$ cat src/rtl/fifo_burst_reader.sv
// Read-domain burst reader: pops the async FIFO into a 2-entry prefetch buffer and streams it out with a per-burst last flag.
// Optional statistics counters (words_o, drop_o) are enabled by defining FIFO_BURST_READER_STATS_EN.
module fifo_burst_reader #(
  parameter int DATALEN   = 8,
  parameter int BURST_LEN = 4,
  parameter int CNTLEN    = 16
) (
  input  logic               rclk,
  input  logic               rrst,
  input  logic               en_i,
  input  logic               flush_i,
  input  logic               empty_i,
  input  logic [DATALEN-1:0] rdata_i,
  output logic               rinc_o,
  output logic               m_valid_o,
  input  logic               m_ready_i,
  output logic [DATALEN-1:0] m_data_o,
  output logic               m_last_o,
  output logic               busy_o
`ifdef FIFO_BURST_READER_STATS_EN
  ,
  output logic [CNTLEN-1:0]  words_o,
  output logic [CNTLEN-1:0]  drop_o
`endif
);

  typedef enum logic [1:0] {IDLE, RUN, FLUSH} state_t;

  localparam int PW = (BURST_LEN > 1) ? $clog2(BURST_LEN) : 1;
  localparam logic [PW-1:0] PLAST = PW'(BURST_LEN - 1);

  state_t             state, state_nxt;
  logic [1:0]         count;
  logic [PW-1:0]      pcnt;
  logic [DATALEN-1:0] ent_d [2];
  logic               ent_l [2];
  logic               push, xfer, wp;

  always_comb begin
    state_nxt = state;
    rinc_o    = 1'b0;
    case (state)
      IDLE: if (en_i) state_nxt = RUN;
      RUN: begin
        // Without en_i the burst in progress is still completed.
        rinc_o = !empty_i && (count != 2'd2) && (en_i || (pcnt != '0));
        if (!en_i && (pcnt == '0) && (count == 2'd0)) state_nxt = IDLE;
      end
      FLUSH: begin
        rinc_o = !empty_i;
        if (empty_i) state_nxt = IDLE;
      end
      default: state_nxt = IDLE;
    endcase
    if (flush_i) state_nxt = FLUSH;
  end

  assign m_valid_o = (count != 2'd0) && (state != FLUSH);
  assign m_data_o  = ent_d[0];
  assign m_last_o  = ent_l[0];
  assign busy_o    = (state != IDLE);

  assign push = rinc_o && (state == RUN) && !flush_i;
  assign xfer = m_valid_o && m_ready_i && !flush_i;
  // Write slot is count minus any word leaving this cycle.
  assign wp   = (count == 2'd2) || ((count == 2'd1) && !xfer);

  always_ff @(posedge rclk or posedge rrst) begin
    if (rrst) begin
      state <= IDLE;
      count <= 2'd0;
      pcnt  <= '0;
    end else begin
      state <= state_nxt;
      if (flush_i) begin
        count <= 2'd0;
        pcnt  <= '0;
      end else begin
        count <= count + {1'b0, push} - {1'b0, xfer};
        if (push) pcnt <= (pcnt == PLAST) ? '0 : pcnt + 1'b1;
      end
    end
  end

  always_ff @(posedge rclk or posedge rrst) begin
    if (rrst) begin
      ent_d[0] <= '0;
      ent_d[1] <= '0;
      ent_l[0] <= 1'b0;
      ent_l[1] <= 1'b0;
    end else if (!flush_i) begin
      if (xfer) begin
        ent_d[0] <= ent_d[1];
        ent_l[0] <= ent_l[1];
      end
      if (push) begin
        ent_d[wp] <= rdata_i;
        ent_l[wp] <= (pcnt == PLAST);
      end
    end
  end

`ifdef FIFO_BURST_READER_STATS_EN
  logic [1:0]      drop_inc;
  logic [CNTLEN:0] drop_sum;

  // Dropped words: buffer contents cleared by flush plus any word popped but not pushed.
  assign drop_inc = (flush_i ? count : 2'd0)
                  + {1'b0, rinc_o && (flush_i || (state == FLUSH))};
  assign drop_sum = {1'b0, drop_o} + (CNTLEN + 1)'(drop_inc);

  always_ff @(posedge rclk or posedge rrst) begin
    if (rrst) begin
      words_o <= '0;
      drop_o  <= '0;
    end else begin
      if (xfer && (words_o != '1)) words_o <= words_o + 1'b1;
      drop_o <= drop_sum[CNTLEN] ? '1 : drop_sum[CNTLEN-1:0];
    end
  end
`endif

endmodule

$ cat config.mk
export PLATFORM = asap7
export DESIGN_NAME = fifo_burst_reader
export DESIGN_NICKNAME = d
export VERILOG_FILES = /design/src/rtl/fifo_burst_reader.sv
export SDC_FILE = /design/constraint.sdc
export NUM_CORES = 1
export LEC_CHECK = 0
export ABC_AREA = 1
export BUFFER_PORTS_ARGS = -buffer_cell BUFx2_ASAP7_75t_R
export CORE_MARGIN = 0.75
export CORE_UTILIZATION = 45
export CORNER = BC
export DETAILED_ROUTE_END_ITERATION = 10
export PLACE_DENSITY = 0.67
export RECOVER_POWER = 100
export REMOVE_ABC_BUFFERS = 1
export SLEW_MARGIN = 10
export SYNTH_ARGS = -nofsm -noshare
export SYNTH_HDL_FRONTEND = slang
export SYNTH_SLANG_ARGS = --single-unit
$ cat constraint.sdc
# times in ps, capacitances in fF
create_clock -name rclk -period 555 [get_ports rclk]
set_input_delay 55.5 -clock rclk [delete_from_list [all_inputs] [get_ports rclk]]
set_output_delay 55.5 -clock rclk [all_outputs]
set_load 5 [all_outputs]
After elaboration in Yosys (flattened, before gate mapping)
Cells that the tools add are included.
Widths: inputs -> output; s select.
{"block": "classes", "n_addsub": 3, "n_eq_ne": 10, "bitwise_logic": 2, "order_cmp": 2, "div_mod_pow": 0, "n_mux": 22, "shift": 0, "reduce_logical": 26, "n_mul": 0}
{"cell": "$mux 8", "n": 3}
{"cell": "$mux 2", "n": 9}
{"cell": "$bwmux 16", "n": 1}
{"cell": "$mux 16", "n": 1}
{"cell": "$logic_and 1x1->1", "n": 11}
{"cell": "$ne 3x3->1 const B", "n": 3}
{"cell": "$demux 8 s1", "n": 1}
{"cell": "$reduce_bool 2->1", "n": 4}
{"cell": "$eq 2x2->1 const B", "n": 3}
{"cell": "$logic_not 2->1", "n": 3}
{"cell": "$pmux 2 s3", "n": 1}
{"cell": "$eq 2x1->1 const B", "n": 2}
{"cell": "$logic_not 1->1", "n": 4}
{"cell": "$ne 2x2->1 const B", "n": 2}
{"cell": "$mux 1", "n": 3}
{"cell": "$reduce_and 3->1", "n": 1}
{"cell": "$add 2x1->2", "n": 1}
{"cell": "$add 2x1->2 const B", "n": 1}
{"cell": "$bwmux 2", "n": 1}
{"cell": "$ge 2x2->1 const B", "n": 1}
{"cell": "$logic_or 1x1->1", "n": 2}
{"cell": "$lt 2x1->1 const B", "n": 1}
{"cell": "$not 1->2", "n": 1}
{"cell": "$pmux 1 s2", "n": 1}
{"cell": "4 further kinds", "n": 4}
{"block": "word_totals", "register_bits": 24, "output_inout_bits": 12, "word_cells": 72, "latchBits": 0, "in_bits": 14, "romBits": 0, "ram_bits": 0, "n_memories": 0}

Logic depth before layout (Yosys ltp)
Gate-level depths: netlist (run 1).
{"block": "depth", "depth_word": 14, "ltp_mapped": 10}

Worst setup path before layout (run 1)
OpenSTA, ideal clock, no wires.
{"block": "synth_timing", "path_kind": "flip-flop to flip-flop", "startpoint": "reg count[1]", "endpoint": "reg ent_l[0] (netlist bit)", "required_ps": 539.7, "arrival_time_ps": 189.6, "stages_incl_launch_ff": 11, "path_buffers": 3, "slack_ps": 350.1, "path_cell_list": "DFFASRHQNx1 BUFx6f NAND2x2 NAND3x2 NOR2x2 OAI21x1 AND2x2 BUFx12f BUFx12f NAND2x2 OAI21x1"}
{"block": "synth_between", "elab_chain_len": 13}
{"item": "start: declaration", "line": "33", "rtl": "logic [1:0] count;"}
{"item": "start signal: assignment", "line": "79", "rtl": "count <= count + {1'b0, push} - {1'b0, xfer};"}
{"item": "$reduce_bool 2->1", "line": "58", "rtl": "assign m_valid_o = (count != 2'd0) && (state != FLUSH);"}
{"item": "$logic_and 1x1->1", "line": "58"}
{"item": "$logic_and 1x1->1 (2 in series)", "line": "64", "rtl": "assign xfer = m_valid_o && m_ready_i && !flush_i;"}
{"item": "$logic_not 1->1", "line": "66", "rtl": "assign wp = (count == 2'd2) || ((count == 2'd1) && !xfer);"}
{"item": "$logic_and 1x1->1", "line": "66"}
{"item": "$logic_or 1x1->1", "line": "66"}
{"item": "$not 1->2", "line": "98", "rtl": "ent_l[wp] <= (pcnt == PLAST);"}
{"item": "$ge 2x2->1 (implied by the code) / $lt 2x1->1 (equally long branches)", "line": "98"}
{"item": "$logic_and 1x1->1 (implied by the code)", "line": "98"}
{"item": "$mux 1 (implied by the code)", "line": "98"}
{"item": "$demux 1 s1", "line": "98"}
{"item": "$bwmux 2", "line": "98"}
{"item": "end signal: indexed assignment", "line": "98"}
{"item": "end: declaration", "line": "36", "rtl": "logic ent_l [2];"}
Several ways; a longest one is shown, not always the timed one.
A chain may end at the register's enable or synchronous reset.

Worst setup path after layout (run 1)
{"block": "layout_timing", "startpoint": "reg count[1]", "endpoint": "reg ent_d, in the netlist m_data_o[4]"}
{"block": "layout_between", "elab_chain_len": 14}
{"item": "$reduce_bool 2->1", "line": "58"}
{"item": "$logic_and 1x1->1", "line": "58"}
{"item": "$logic_and 1x1->1 (2 in series)", "line": "64"}
{"item": "$logic_not 1->1", "line": "66"}
{"item": "$logic_and 1x1->1", "line": "66"}
{"item": "$logic_or 1x1->1", "line": "66"}
{"item": "$not 1->2 (implied by the code)", "line": "97", "rtl": "ent_d[wp] <= rdata_i;"}
{"item": "$ge 2x2->1 (implied by the code) / $lt 2x1->1 (equally long branches)", "line": "97"}
{"item": "$logic_and 1x1->1 (implied by the code)", "line": "97"}
{"item": "$mux 8 (implied by the code)", "line": "97"}
{"item": "$demux 8 s1", "line": "97"}
{"item": "$bwmux 16", "line": "97"}
{"item": "$mux 16 *", "line": "96", "rtl": "if (push) begin"}
{"item": "end signal: indexed assignment", "line": "97"}
{"item": "end: declaration", "line": "35", "rtl": "logic [DATALEN-1:0] ent_d [2];"}
Every way passes the cells marked *; elsewhere a longest branch is shown, timed or not. The select of a mux whose other input is x is not followed.

==> results of run 1 <==
-- sequential cells by signal, indices dropped and copies added (netlist names) --
signal / count
count: 2
ent_l: 1
ent_d: 8
pcnt: 2
state: 2
m_data_o: 8
m_last_o: 1
-- power by group --
| part | internal (W) | switching (W) |
|---|---|---|
| Combinational | 0.0000276 | 0.0000388 |
| Sequential | 0.0000654 | 0.00000517 |
| Clock | 0.00000745 | 0.0000192 |
-- cells in the final DEF (no fill, tap or decap), drive strengths merged --
cell and n:
AOI22 1, NOR2 19, AO21 4, NAND2 27, TIEHI 24, NOR3 2, AO32 1, AOI21 10
NAND3 7, AND3 1, AND2 3, DFFASRHQN 24, OA21 9, XOR2 1, BUF 28, OAI21 16
INV 27
-- routing by layer --
| layer | share of wire, % | wire [µm] |
|---|---|---|
| M4 | 5.9 | 21 |
| M2 | 40 | 142 |
| M5 | 3.6 | 13 |
| M7 | 0 | 0 |
| M3 | 50 | 180 |
| M6 | 0 | 0 |
-- per-stage QoR --
| step | hold slack (ps) | setup slack [ps] | utilization (%) |
|---|---|---|---|
| floorplan | 36.7 | 330 | - |
| global placement | 37.5 | 319 | 51.6 |
| detailed placement | 38.2 | 316 | 51.6 |
| CTS | 29.9 | 286 | 52.0 |
| global route | 29.0 | 262 | 51.8 |
| finish | 30.5 | 276 | 51.8 |
-- cells in the mapped netlist (all sizes together) --
cell type  instances
AND2               3
AND3               1
AO21               4
AO32               1
AOI21             10
AOI22              1
BUF               15
DFFASRHQN         24
INV               27
NAND2             27
NAND3              7
NOR2              19
NOR3               2
OA21               9
OAI21             16
TIEHI              1
XOR2               1
-- worst min-delay path: stages --
cell,delay [ps]
BUFx2,12
NOR2x1,8
AOI21x1,6
-- worst max-delay path by stage --
| stage | start | to | cells past startpoint |
|---|---|---|---|
| CTS | count[1] | rinc_o | 6 |
| finish | count[1] | m_data_o[4] | 7 |
| global placement | count[1] | m_data_o[6] | 8 |
| detailed placement | count[1] | m_data_o[6] | 8 |
| global route | count[1] | m_data_o[4] | 7 |
| floorplan | count[1] | m_data_o[3] | 8 |
-- logic make-up after synthesis --
family / count (synthesis) / synth area share [%]
other: 1 / 0.186
buffers and inverters: 42 / 13.1
DFF: 24 / 38.7
AOI/OAI and AO/OA: 41 / 19.4
and+or+nand+nor: 59 / 27.9
xor gates and xnor gates: 1 / 0.683
-- area by class of cell --
class	instances	area [µm²]
Tap cell	52	1.52
Multi-Input combinational cell	101	11.2
Fill cell	262	24.3
Sequential cell	24	9.10
Timing Repair Buffer	25	1.82
Inverter	27	1.21
Tie cell	24	1.05
Clock buffer	3	0.219
==> results.py, run 1 <==
metrics = {
    "final_layout": {
        "n_antenna_cell": 0,
        "layout-drive-gt1-share_pct": 25.0,
        "final_area_um2": 26.1,
        "fin_cells": 256,
        "area_growth_pct": 11.2,
        "nets": 220,
    },
    "worst_setup_path": {
        "r2r_end": "m_data_o[4]",
        "cpMaxStageDelayCell": "NAND2x1",
        "cpPeakStageDelay_ps": 70,
        "worstSetupPathType": "flop to flop",
        "path_buf_inv": 1,
        "critPathTopFamily": "simple AND/OR/NAND/NOR gates",
        "start_kind": "flop",
        "crit_fanout": 14,
        "reg2reg_slack_ps": 276,
        "end_kind": "flop",
        "r2r_cells": 7,
        "required_ps": 577,
        "cp_data_arrival_time_ps": 301,
        "r2r-start": "count[1]",
        "crit_chain": "INVx1, AOI21x1, NAND3x2, NOR2x1, NAND2x1, NOR2x1, AOI21x1",
    },
    "power": {
        "power_w": 0.000164,
        "vdd_ir_drop_max_mv": 1.05,
        "leakagePower_nw": 12.7,
        "power_per_cell_area_mw_per_mm2": 6270,
    },
    "sta": {
        "final-hold-violation-count": 0,
        "setup_tns_ps": 0,
        "fin_crit_sh_pct": 50.3,
        "min_period_ps": 279,
        "relSlewSlack_pct": 53.9,
        "slew_viol_final": 0,
        "max_clock_freq_ghz": 3.58,
        "rsz0062_at_grt": "no",
        "worst_pin_slew_ps": 148,
        "finalSetupViolations": 0,
        "clock_skew_ps": 3.36,
    },
    "global_route": {
        "overflow": 0,
        "m3_usage_pct": 13.1,
        "grtUsageTotal_pct": 6.28,
        "m4_usage_pct": 1.88,
        "busiest_layer": "M2",
        "use_m2_pct": 13.5,
        "grt_max_degree": 25,
        "grt_pass1_wl_um": 628,
        "grt_pass1_vias": 1455,
    },
    "floorplan": {
        "ios": 26,
        "die-area_um2": 76.1,
        "dieHeight_um": 8.72,
        "die_w_um": 8.72,
        "rows": 26,
        "coreArea_um2": 50.4,
        "initial_utilization_pct": 46.6,
    },
    "clock_tree": {
        "htreeDepth": 1,
        "ctsHoldBuffers": 0,
        "cts_buffer_depth": 2,
        "clockRootBuffer": "BUFx2",
        "cts_resized": 0,
        "clkTransAtPathRegs_ps": 29,
        "clkSinkCount": 24,
        "cts_buffers": 3,
        "cts_setup_buffers": 0,
        "cts_tree": "built",
        "clk_latency_ps": 36,
    },
    "synth": {
        "syn_area_per_cell_um2": 0.140,
        "synth_area_leaders": "DFFASRHQNx1 39%, NAND2x1 8.6%, OAI21x1 7.9%",
        "synth.top_cell.area_share_pct": 38.7,
        "netlist_area_um2": 23.5,
        "yosys.area.top_type": "DFFASRHQNx1",
        "ys_types": 25,
        "synth_seq_area_share_pct": 38.7,
        "ys_seq_elements": 24,
        "syn_inst": 168,
        "ys_warn_count": 1,
    },
    "worst_hold_path": {
        "hold_path_end": "m_data_o[6]",
        "hold_path.class": "input port to flop",
        "hp-start": "rdata_i[6]",
        "whs_path_depth": 3,
    },
    "place": {
        "dpl.hpwl_um": 278,
        "dpl_cell_area_um2": 26.0,
        "portBuffers": 25,
        "dp_cells": 253,
        "gp_congestion": 0.522,
    },
    "job": {
        "max-cap-violations": 0,
    },
    "drt": {
        "drc_errors": 0,
        "viasPerCell": 5.47,
        "vias": 1400,
        "drtIter0Drc": 20,
        "wl_per_cell_um": 1.39,
        "wl_um": 357,
        "ant_nets": 0,
        "drt_pass1_iterations": 2,
    },
    "status": {
        "status": "completed",
    },
}
Power figures use the tool's default switching activity.
==> run 2: changes to the inputs <==
Settings changed: PLACE_DENSITY 0.67 to 0.69.
Clock period 555 ps to 245 ps, I/O delays scaled along.
==> results.py, run 2 (synthesized netlist as in run 1, its figures left out) <==
metrics = {
    "status": {
        "status": "completed",
    },
    "clock_tree": {
        "cts_tree": "built",
        "cts_buffers": 3,
        "cts_buffer_depth": 2,
        "cts_resized": 0,
        "clkTransAtPathRegs_ps": 32,
        "cts_setup_buffers": 0,
        "htreeDepth": 1,
        "ctsHoldBuffers": 8,
        "clockRootBuffer": "BUFx2",
        "clkSinkCount": 24,
        "clk_latency_ps": 37,
    },
    "final_layout": {
        "final_cell_mix": "38 x BUFx2, 24 x INVx1, 24 x DFFASRHQNx1, 24 x TIEHIx1, 23 x NAND2x1",
        "fin_cells": 270,
        "area_growth_pct": 15.6,
        "layout-drive-gt1-share_pct": 30.7,
        "nets": 233,
        "final_common_cell": "BUFx2",
        "fin_util_pct": 53.9,
        "n_antenna_cell": 0,
        "final_area_um2": 27.2,
    },
    "power": {
        "leakagePower_nw": 13.8,
        "power_w": 0.000380,
        "comb_power_share_pct": 40.0,
        "vdd_ir_drop_max_mv": 2.90,
        "pwr-share-clk_pct": 18.0,
        "p_sw_w": 0.000148,
        "seq_power_share_pct": 42.0,
        "power_per_cell_area_mw_per_mm2": 14000,
        "swShare_pct": 38.9,
        "cell_internal_pwr_w": 0.000233,
    },
    "worst_setup_path": {
        "worstSetupPathType": "flop to flop",
        "crit_fanout": 14,
        "required_ps": 269,
        "cp_data_arrival_time_ps": 255,
        "crit_top_cell": "NAND2x2",
        "crit_chain": "NAND2x2, NAND3x1, NOR2x2, OAI21x1, INVx3, NAND2x2, NOR2x1, AOI21x1",
        "cpMaxStageDelayCell": "DFFASRHQNx1",
        "end_kind": "flop",
        "r2r-start": "count[1]",
        "crit_start": "count[1]",
        "start_kind": "flop",
        "cpPeakStageDelay_ps": 65,
    },
    "drt": {
        "vias": 1436,
        "dr_wl_m4_um": 17,
        "drt_pass1_iterations": 3,
        "drtIter0Drc": 22,
        "drc_errors": 0,
        "route.m3.wl_um": 162,
        "m2Wirelength_um": 141,
        "viasPerCell": 5.32,
        "ant_nets": 0,
        "wl_per_cell_um": 1.23,
        "wl_um": 333,
    },
    "sta": {
        "clock_skew_ps": 3.18,
        "worst_pin_slew_ps": 151,
        "final-hold-violation-count": 0,
        "rsz0062_at_grt": "no",
        "relSlewSlack_pct": 52.8,
        "setup_tns_ps": 0,
        "finalSetupViolations": 0,
        "min_period_ps": 231,
        "max_clock_freq_ghz": 4.34,
        "slew_viol_final": 0,
        "fin_crit_sh_pct": 94.1,
    },
    "global_route": {
        "overflow": 0,
        "grt_pass1_wl_um": 575,
        "grtUsageTotal_pct": 5.80,
        "grt_pass1_vias": 1369,
        "grt_max_degree": 25,
    },
    "place": {
        "portBuffers": 25,
        "dpl_cell_area_um2": 26.4,
        "dpl.hpwl_um": 255,
        "dp_cells": 257,
        "gp_congestion": 0.533,
    },
    "worst_hold_path": {
        "hp-start": "empty_i",
        "hold_path.class": "input port to flop",
    },
    "floorplan": {
        "ios": 26,
        "rows": 26,
        "die_w_um": 8.72,
        "initial_utilization_pct": 46.6,
        "dieHeight_um": 8.72,
        "die-area_um2": 76.1,
        "coreArea_um2": 50.4,
    },
    "job": {
        "max-cap-violations": 0,
    },
}
run 2: critical path, delay by kind of cell (launching register included):
family                 cells  cell delay, ps
AOI/OAI and AO/OA          2              35
DFF                        1              65
buffers and inverters      1               9
and+or+nand+nor            5             101
run 2: final cells by class:
type	count	area [µm²]
clock buffer	3	0.219
multi-input combinational	101	11.1
tap	52	1.52
inverter	27	1.25
sequential	24	9.10
fill	280	23.3
clock inverter	1	0.0729
tie	24	1.05
timing repair buffer	38	2.81
run 2: worst paths after layout:
path / endpoint / slack, ps / cells after the start
max: m_data_o[3] / 14 / 8
max in group asynchronous: m_data_o[4] / 200 / 2
max reg2reg: m_data_o[3] / 14 / 8
min: state[1] / 3 / 3
min in group asynchronous: m_data_o[2] / 19 / 2
min reg2reg: ent_d[5] / 38 / 1
run 2: power by group through the flow:
stage                     clock network, W  logic, W  registers (W)
after floorplan                          0  0.000115       0.000163
after global placement                   0  0.000150       0.000164
after detailed placement                 0  0.000150       0.000164
after CTS                        0.0000703  0.000154       0.000160
after global routing             0.0000745  0.000159       0.000161
final                            0.0000683  0.000152       0.000160
run 2: per-stage QoR:
step           setup slack (ps)  hold slack (ps)
3_5_place_dp               21.2             38.1
3_3_place_gp               21.5             37.8
5_1_grt                    2.83            0.948
4_1_cts                    14.8             1.20
6_report                   14.4             3.37
2_1_floorplan              20.2             18.5
run 2: per-layer routing:
layer | GRT usage (%) | vias to the layer above | share of wire (%)
M3 | 11.1 | 49 | 49
M4 | 1.34 | 23 | 5.1
M1 | - | 589 | -
M6 | 0 | 0 | 0
M2 | 13.7 | 775 | 42
M5 | 2.20 | 0 | 3.6
M7 | 0 | - | 0
==> run 3: changes to the inputs <==
Settings changed: PLACE_DENSITY 0.69 to 0.67.
Clock period 245 ps to 270 ps, I/O delays scaled along.
==> results.py, run 3 (synthesized netlist as in run 1, its figures left out) <==
metrics = {
    "drt": {
        "drtIter0Drc": 13,
        "vias": 1398,
        "ant_nets": 0,
        "wl_um": 354,
        "viasPerCell": 5.38,
        "dr_wl_m4_um": 21,
        "drc_errors": 0,
        "wl_per_cell_um": 1.36,
        "m2Wirelength_um": 140,
        "route.m3.wl_um": 182,
        "top_layer": "M5",
        "drt_pass1_iterations": 2,
    },
    "clock_tree": {
        "clkSinkCount": 24,
        "htreeDepth": 1,
        "clk_latency_ps": 36,
        "clockRootBuffer": "BUFx2",
        "clkTransAtPathRegs_ps": 30,
        "cts_buffers": 3,
        "cts_buffer_depth": 2,
        "cts_tree": "built",
    },
    "place": {
        "dpl.hpwl_um": 288,
        "portBuffers": 25,
        "gp_congestion": 0.534,
        "dp_cells": 255,
    },
    "floorplan": {
        "coreArea_um2": 50.4,
        "rows": 26,
        "ios": 26,
        "initial_utilization_pct": 46.6,
        "die-area_um2": 76.1,
        "die_w_um": 8.72,
        "dieHeight_um": 8.72,
    },
    "sta": {
        "max_clock_freq_ghz": 4.01,
        "min_period_ps": 250,
        "final-hold-violation-count": 0,
        "rsz0062_at_grt": "no",
        "setup_tns_ps": 0,
        "clock_skew_ps": 3.18,
        "relSlewSlack_pct": 52.9,
        "fin_crit_sh_pct": 92.4,
        "slew_viol_final": 0,
        "finalSetupViolations": 0,
        "worst_pin_slew_ps": 151,
    },
    "global_route": {
        "grt_pass1_vias": 1471,
        "grt_max_degree": 25,
        "overflow": 0,
        "grt_pass1_wl_um": 617,
        "grtUsageTotal_pct": 6.23,
    },
    "final_layout": {
        "nets": 223,
        "fin_cells": 260,
        "final_common_cell": "BUFx2",
        "final_cell_mix": "30 x BUFx2, 26 x INVx1, 24 x DFFASRHQNx1, 24 x TIEHIx1, 23 x NAND2x1",
        "multiInputGateArea_um2": 11.3,
        "layout-drive-gt1-share_pct": 26.9,
        "fill_cells": 289,
        "seqCellArea_um2": 9.10,
        "n_antenna_cell": 0,
        "area_growth_pct": 13.2,
    },
    "worst_setup_path": {
        "crit_fanout": 6,
        "required_ps": 243,
        "reg2reg_slack_ps": 23,
        "worstSetupPathType": "flop to primary output",
        "start_kind": "flop",
        "end_kind": "primary output",
        "cp_data_arrival_time_ps": 223,
    },
    "power": {
        "power_per_cell_area_mw_per_mm2": 13400,
        "leakagePower_nw": 13.3,
        "vdd_ir_drop_max_mv": 2.49,
    },
    "job": {
        "max-cap-violations": 0,
    },
    "status": {
        "status": "completed",
    },
    "worst_hold_path": {
        "hold_path.class": "input port to flop",
    },
}
[run 3: what timing repair did]
action                                 in CTS  in global routing
gates resized for setup                     0                  0
endpoints found under the hold margin       0                  1
setup buffers                               0                  0
hold buffers                                0                  1
[run 3: worst paths after layout]
kind / startpoint / end / depth (start not counted)
worst max-delay path: count[1] / rinc_o / 6
max in group asynchronous: rrst / state[1] / 2
worst min-delay path: rdata_i[6] / m_data_o[6] / 3
worst max register to register: count[1] / m_data_o[4] / 7
worst min register to register: ent_d[4] / ent_d[4] / 1
min in group asynchronous: rrst / ent_d[5] / 2
[run 3: final cells by class]
cell class                      instances  share of cell area, %
Clock buffer                            4                   1.48
Inverter                               27                   4.55
Multi-Input combinational cell        101                   42.4
Sequential cell                        24                   34.2
Tap cell                               52                   5.70
Tie cell                               24                   3.95
Timing Repair Buffer                   28                   7.73
[run 3: power breakdown]
part           switching (W)  leakage [nW]  internal (W)   total, W
logic              0.0000803          10.2     0.0000571   0.000137
clock network      0.0000412         0.283     0.0000319  0.0000732
registers          0.0000103          2.83      0.000134   0.000145
total               0.000132          13.3      0.000224   0.000355
[run 3: through the flow]
step                hold slack (ps)  worst slack [ps]  area (µm²)  total power [W]  util, %
finish                         1.20              20.5        26.6         0.000355     52.7
floorplan                      21.0              45.2        22.7         0.000252        -
CTS                           0.564              26.1        26.6         0.000358     52.7
global placement               37.6              33.5        26.2         0.000286     51.9
detailed placement             38.6              30.6        26.2         0.000286     51.9
global route                  0.126              10.8        26.6         0.000369     52.7
[run 3: per-layer routing]
metal | vias up | global-route usage, %
M1 | 568 | -
M2 | 763 | 13.3
M3 | 53 | 13.1
M4 | 14 | 1.77
M5 | 0 | 2.14
M6 | 0 | 0
M7 | - | 0
[run 3: worst max-delay path, cell delays in order (launching register included)]
cell	delay, ps
DFFASRHQNx1	70
INVx1	28
AOI21x1	17
INVx1	12
NOR2x1	20
AO21x1	20
BUFx2	19
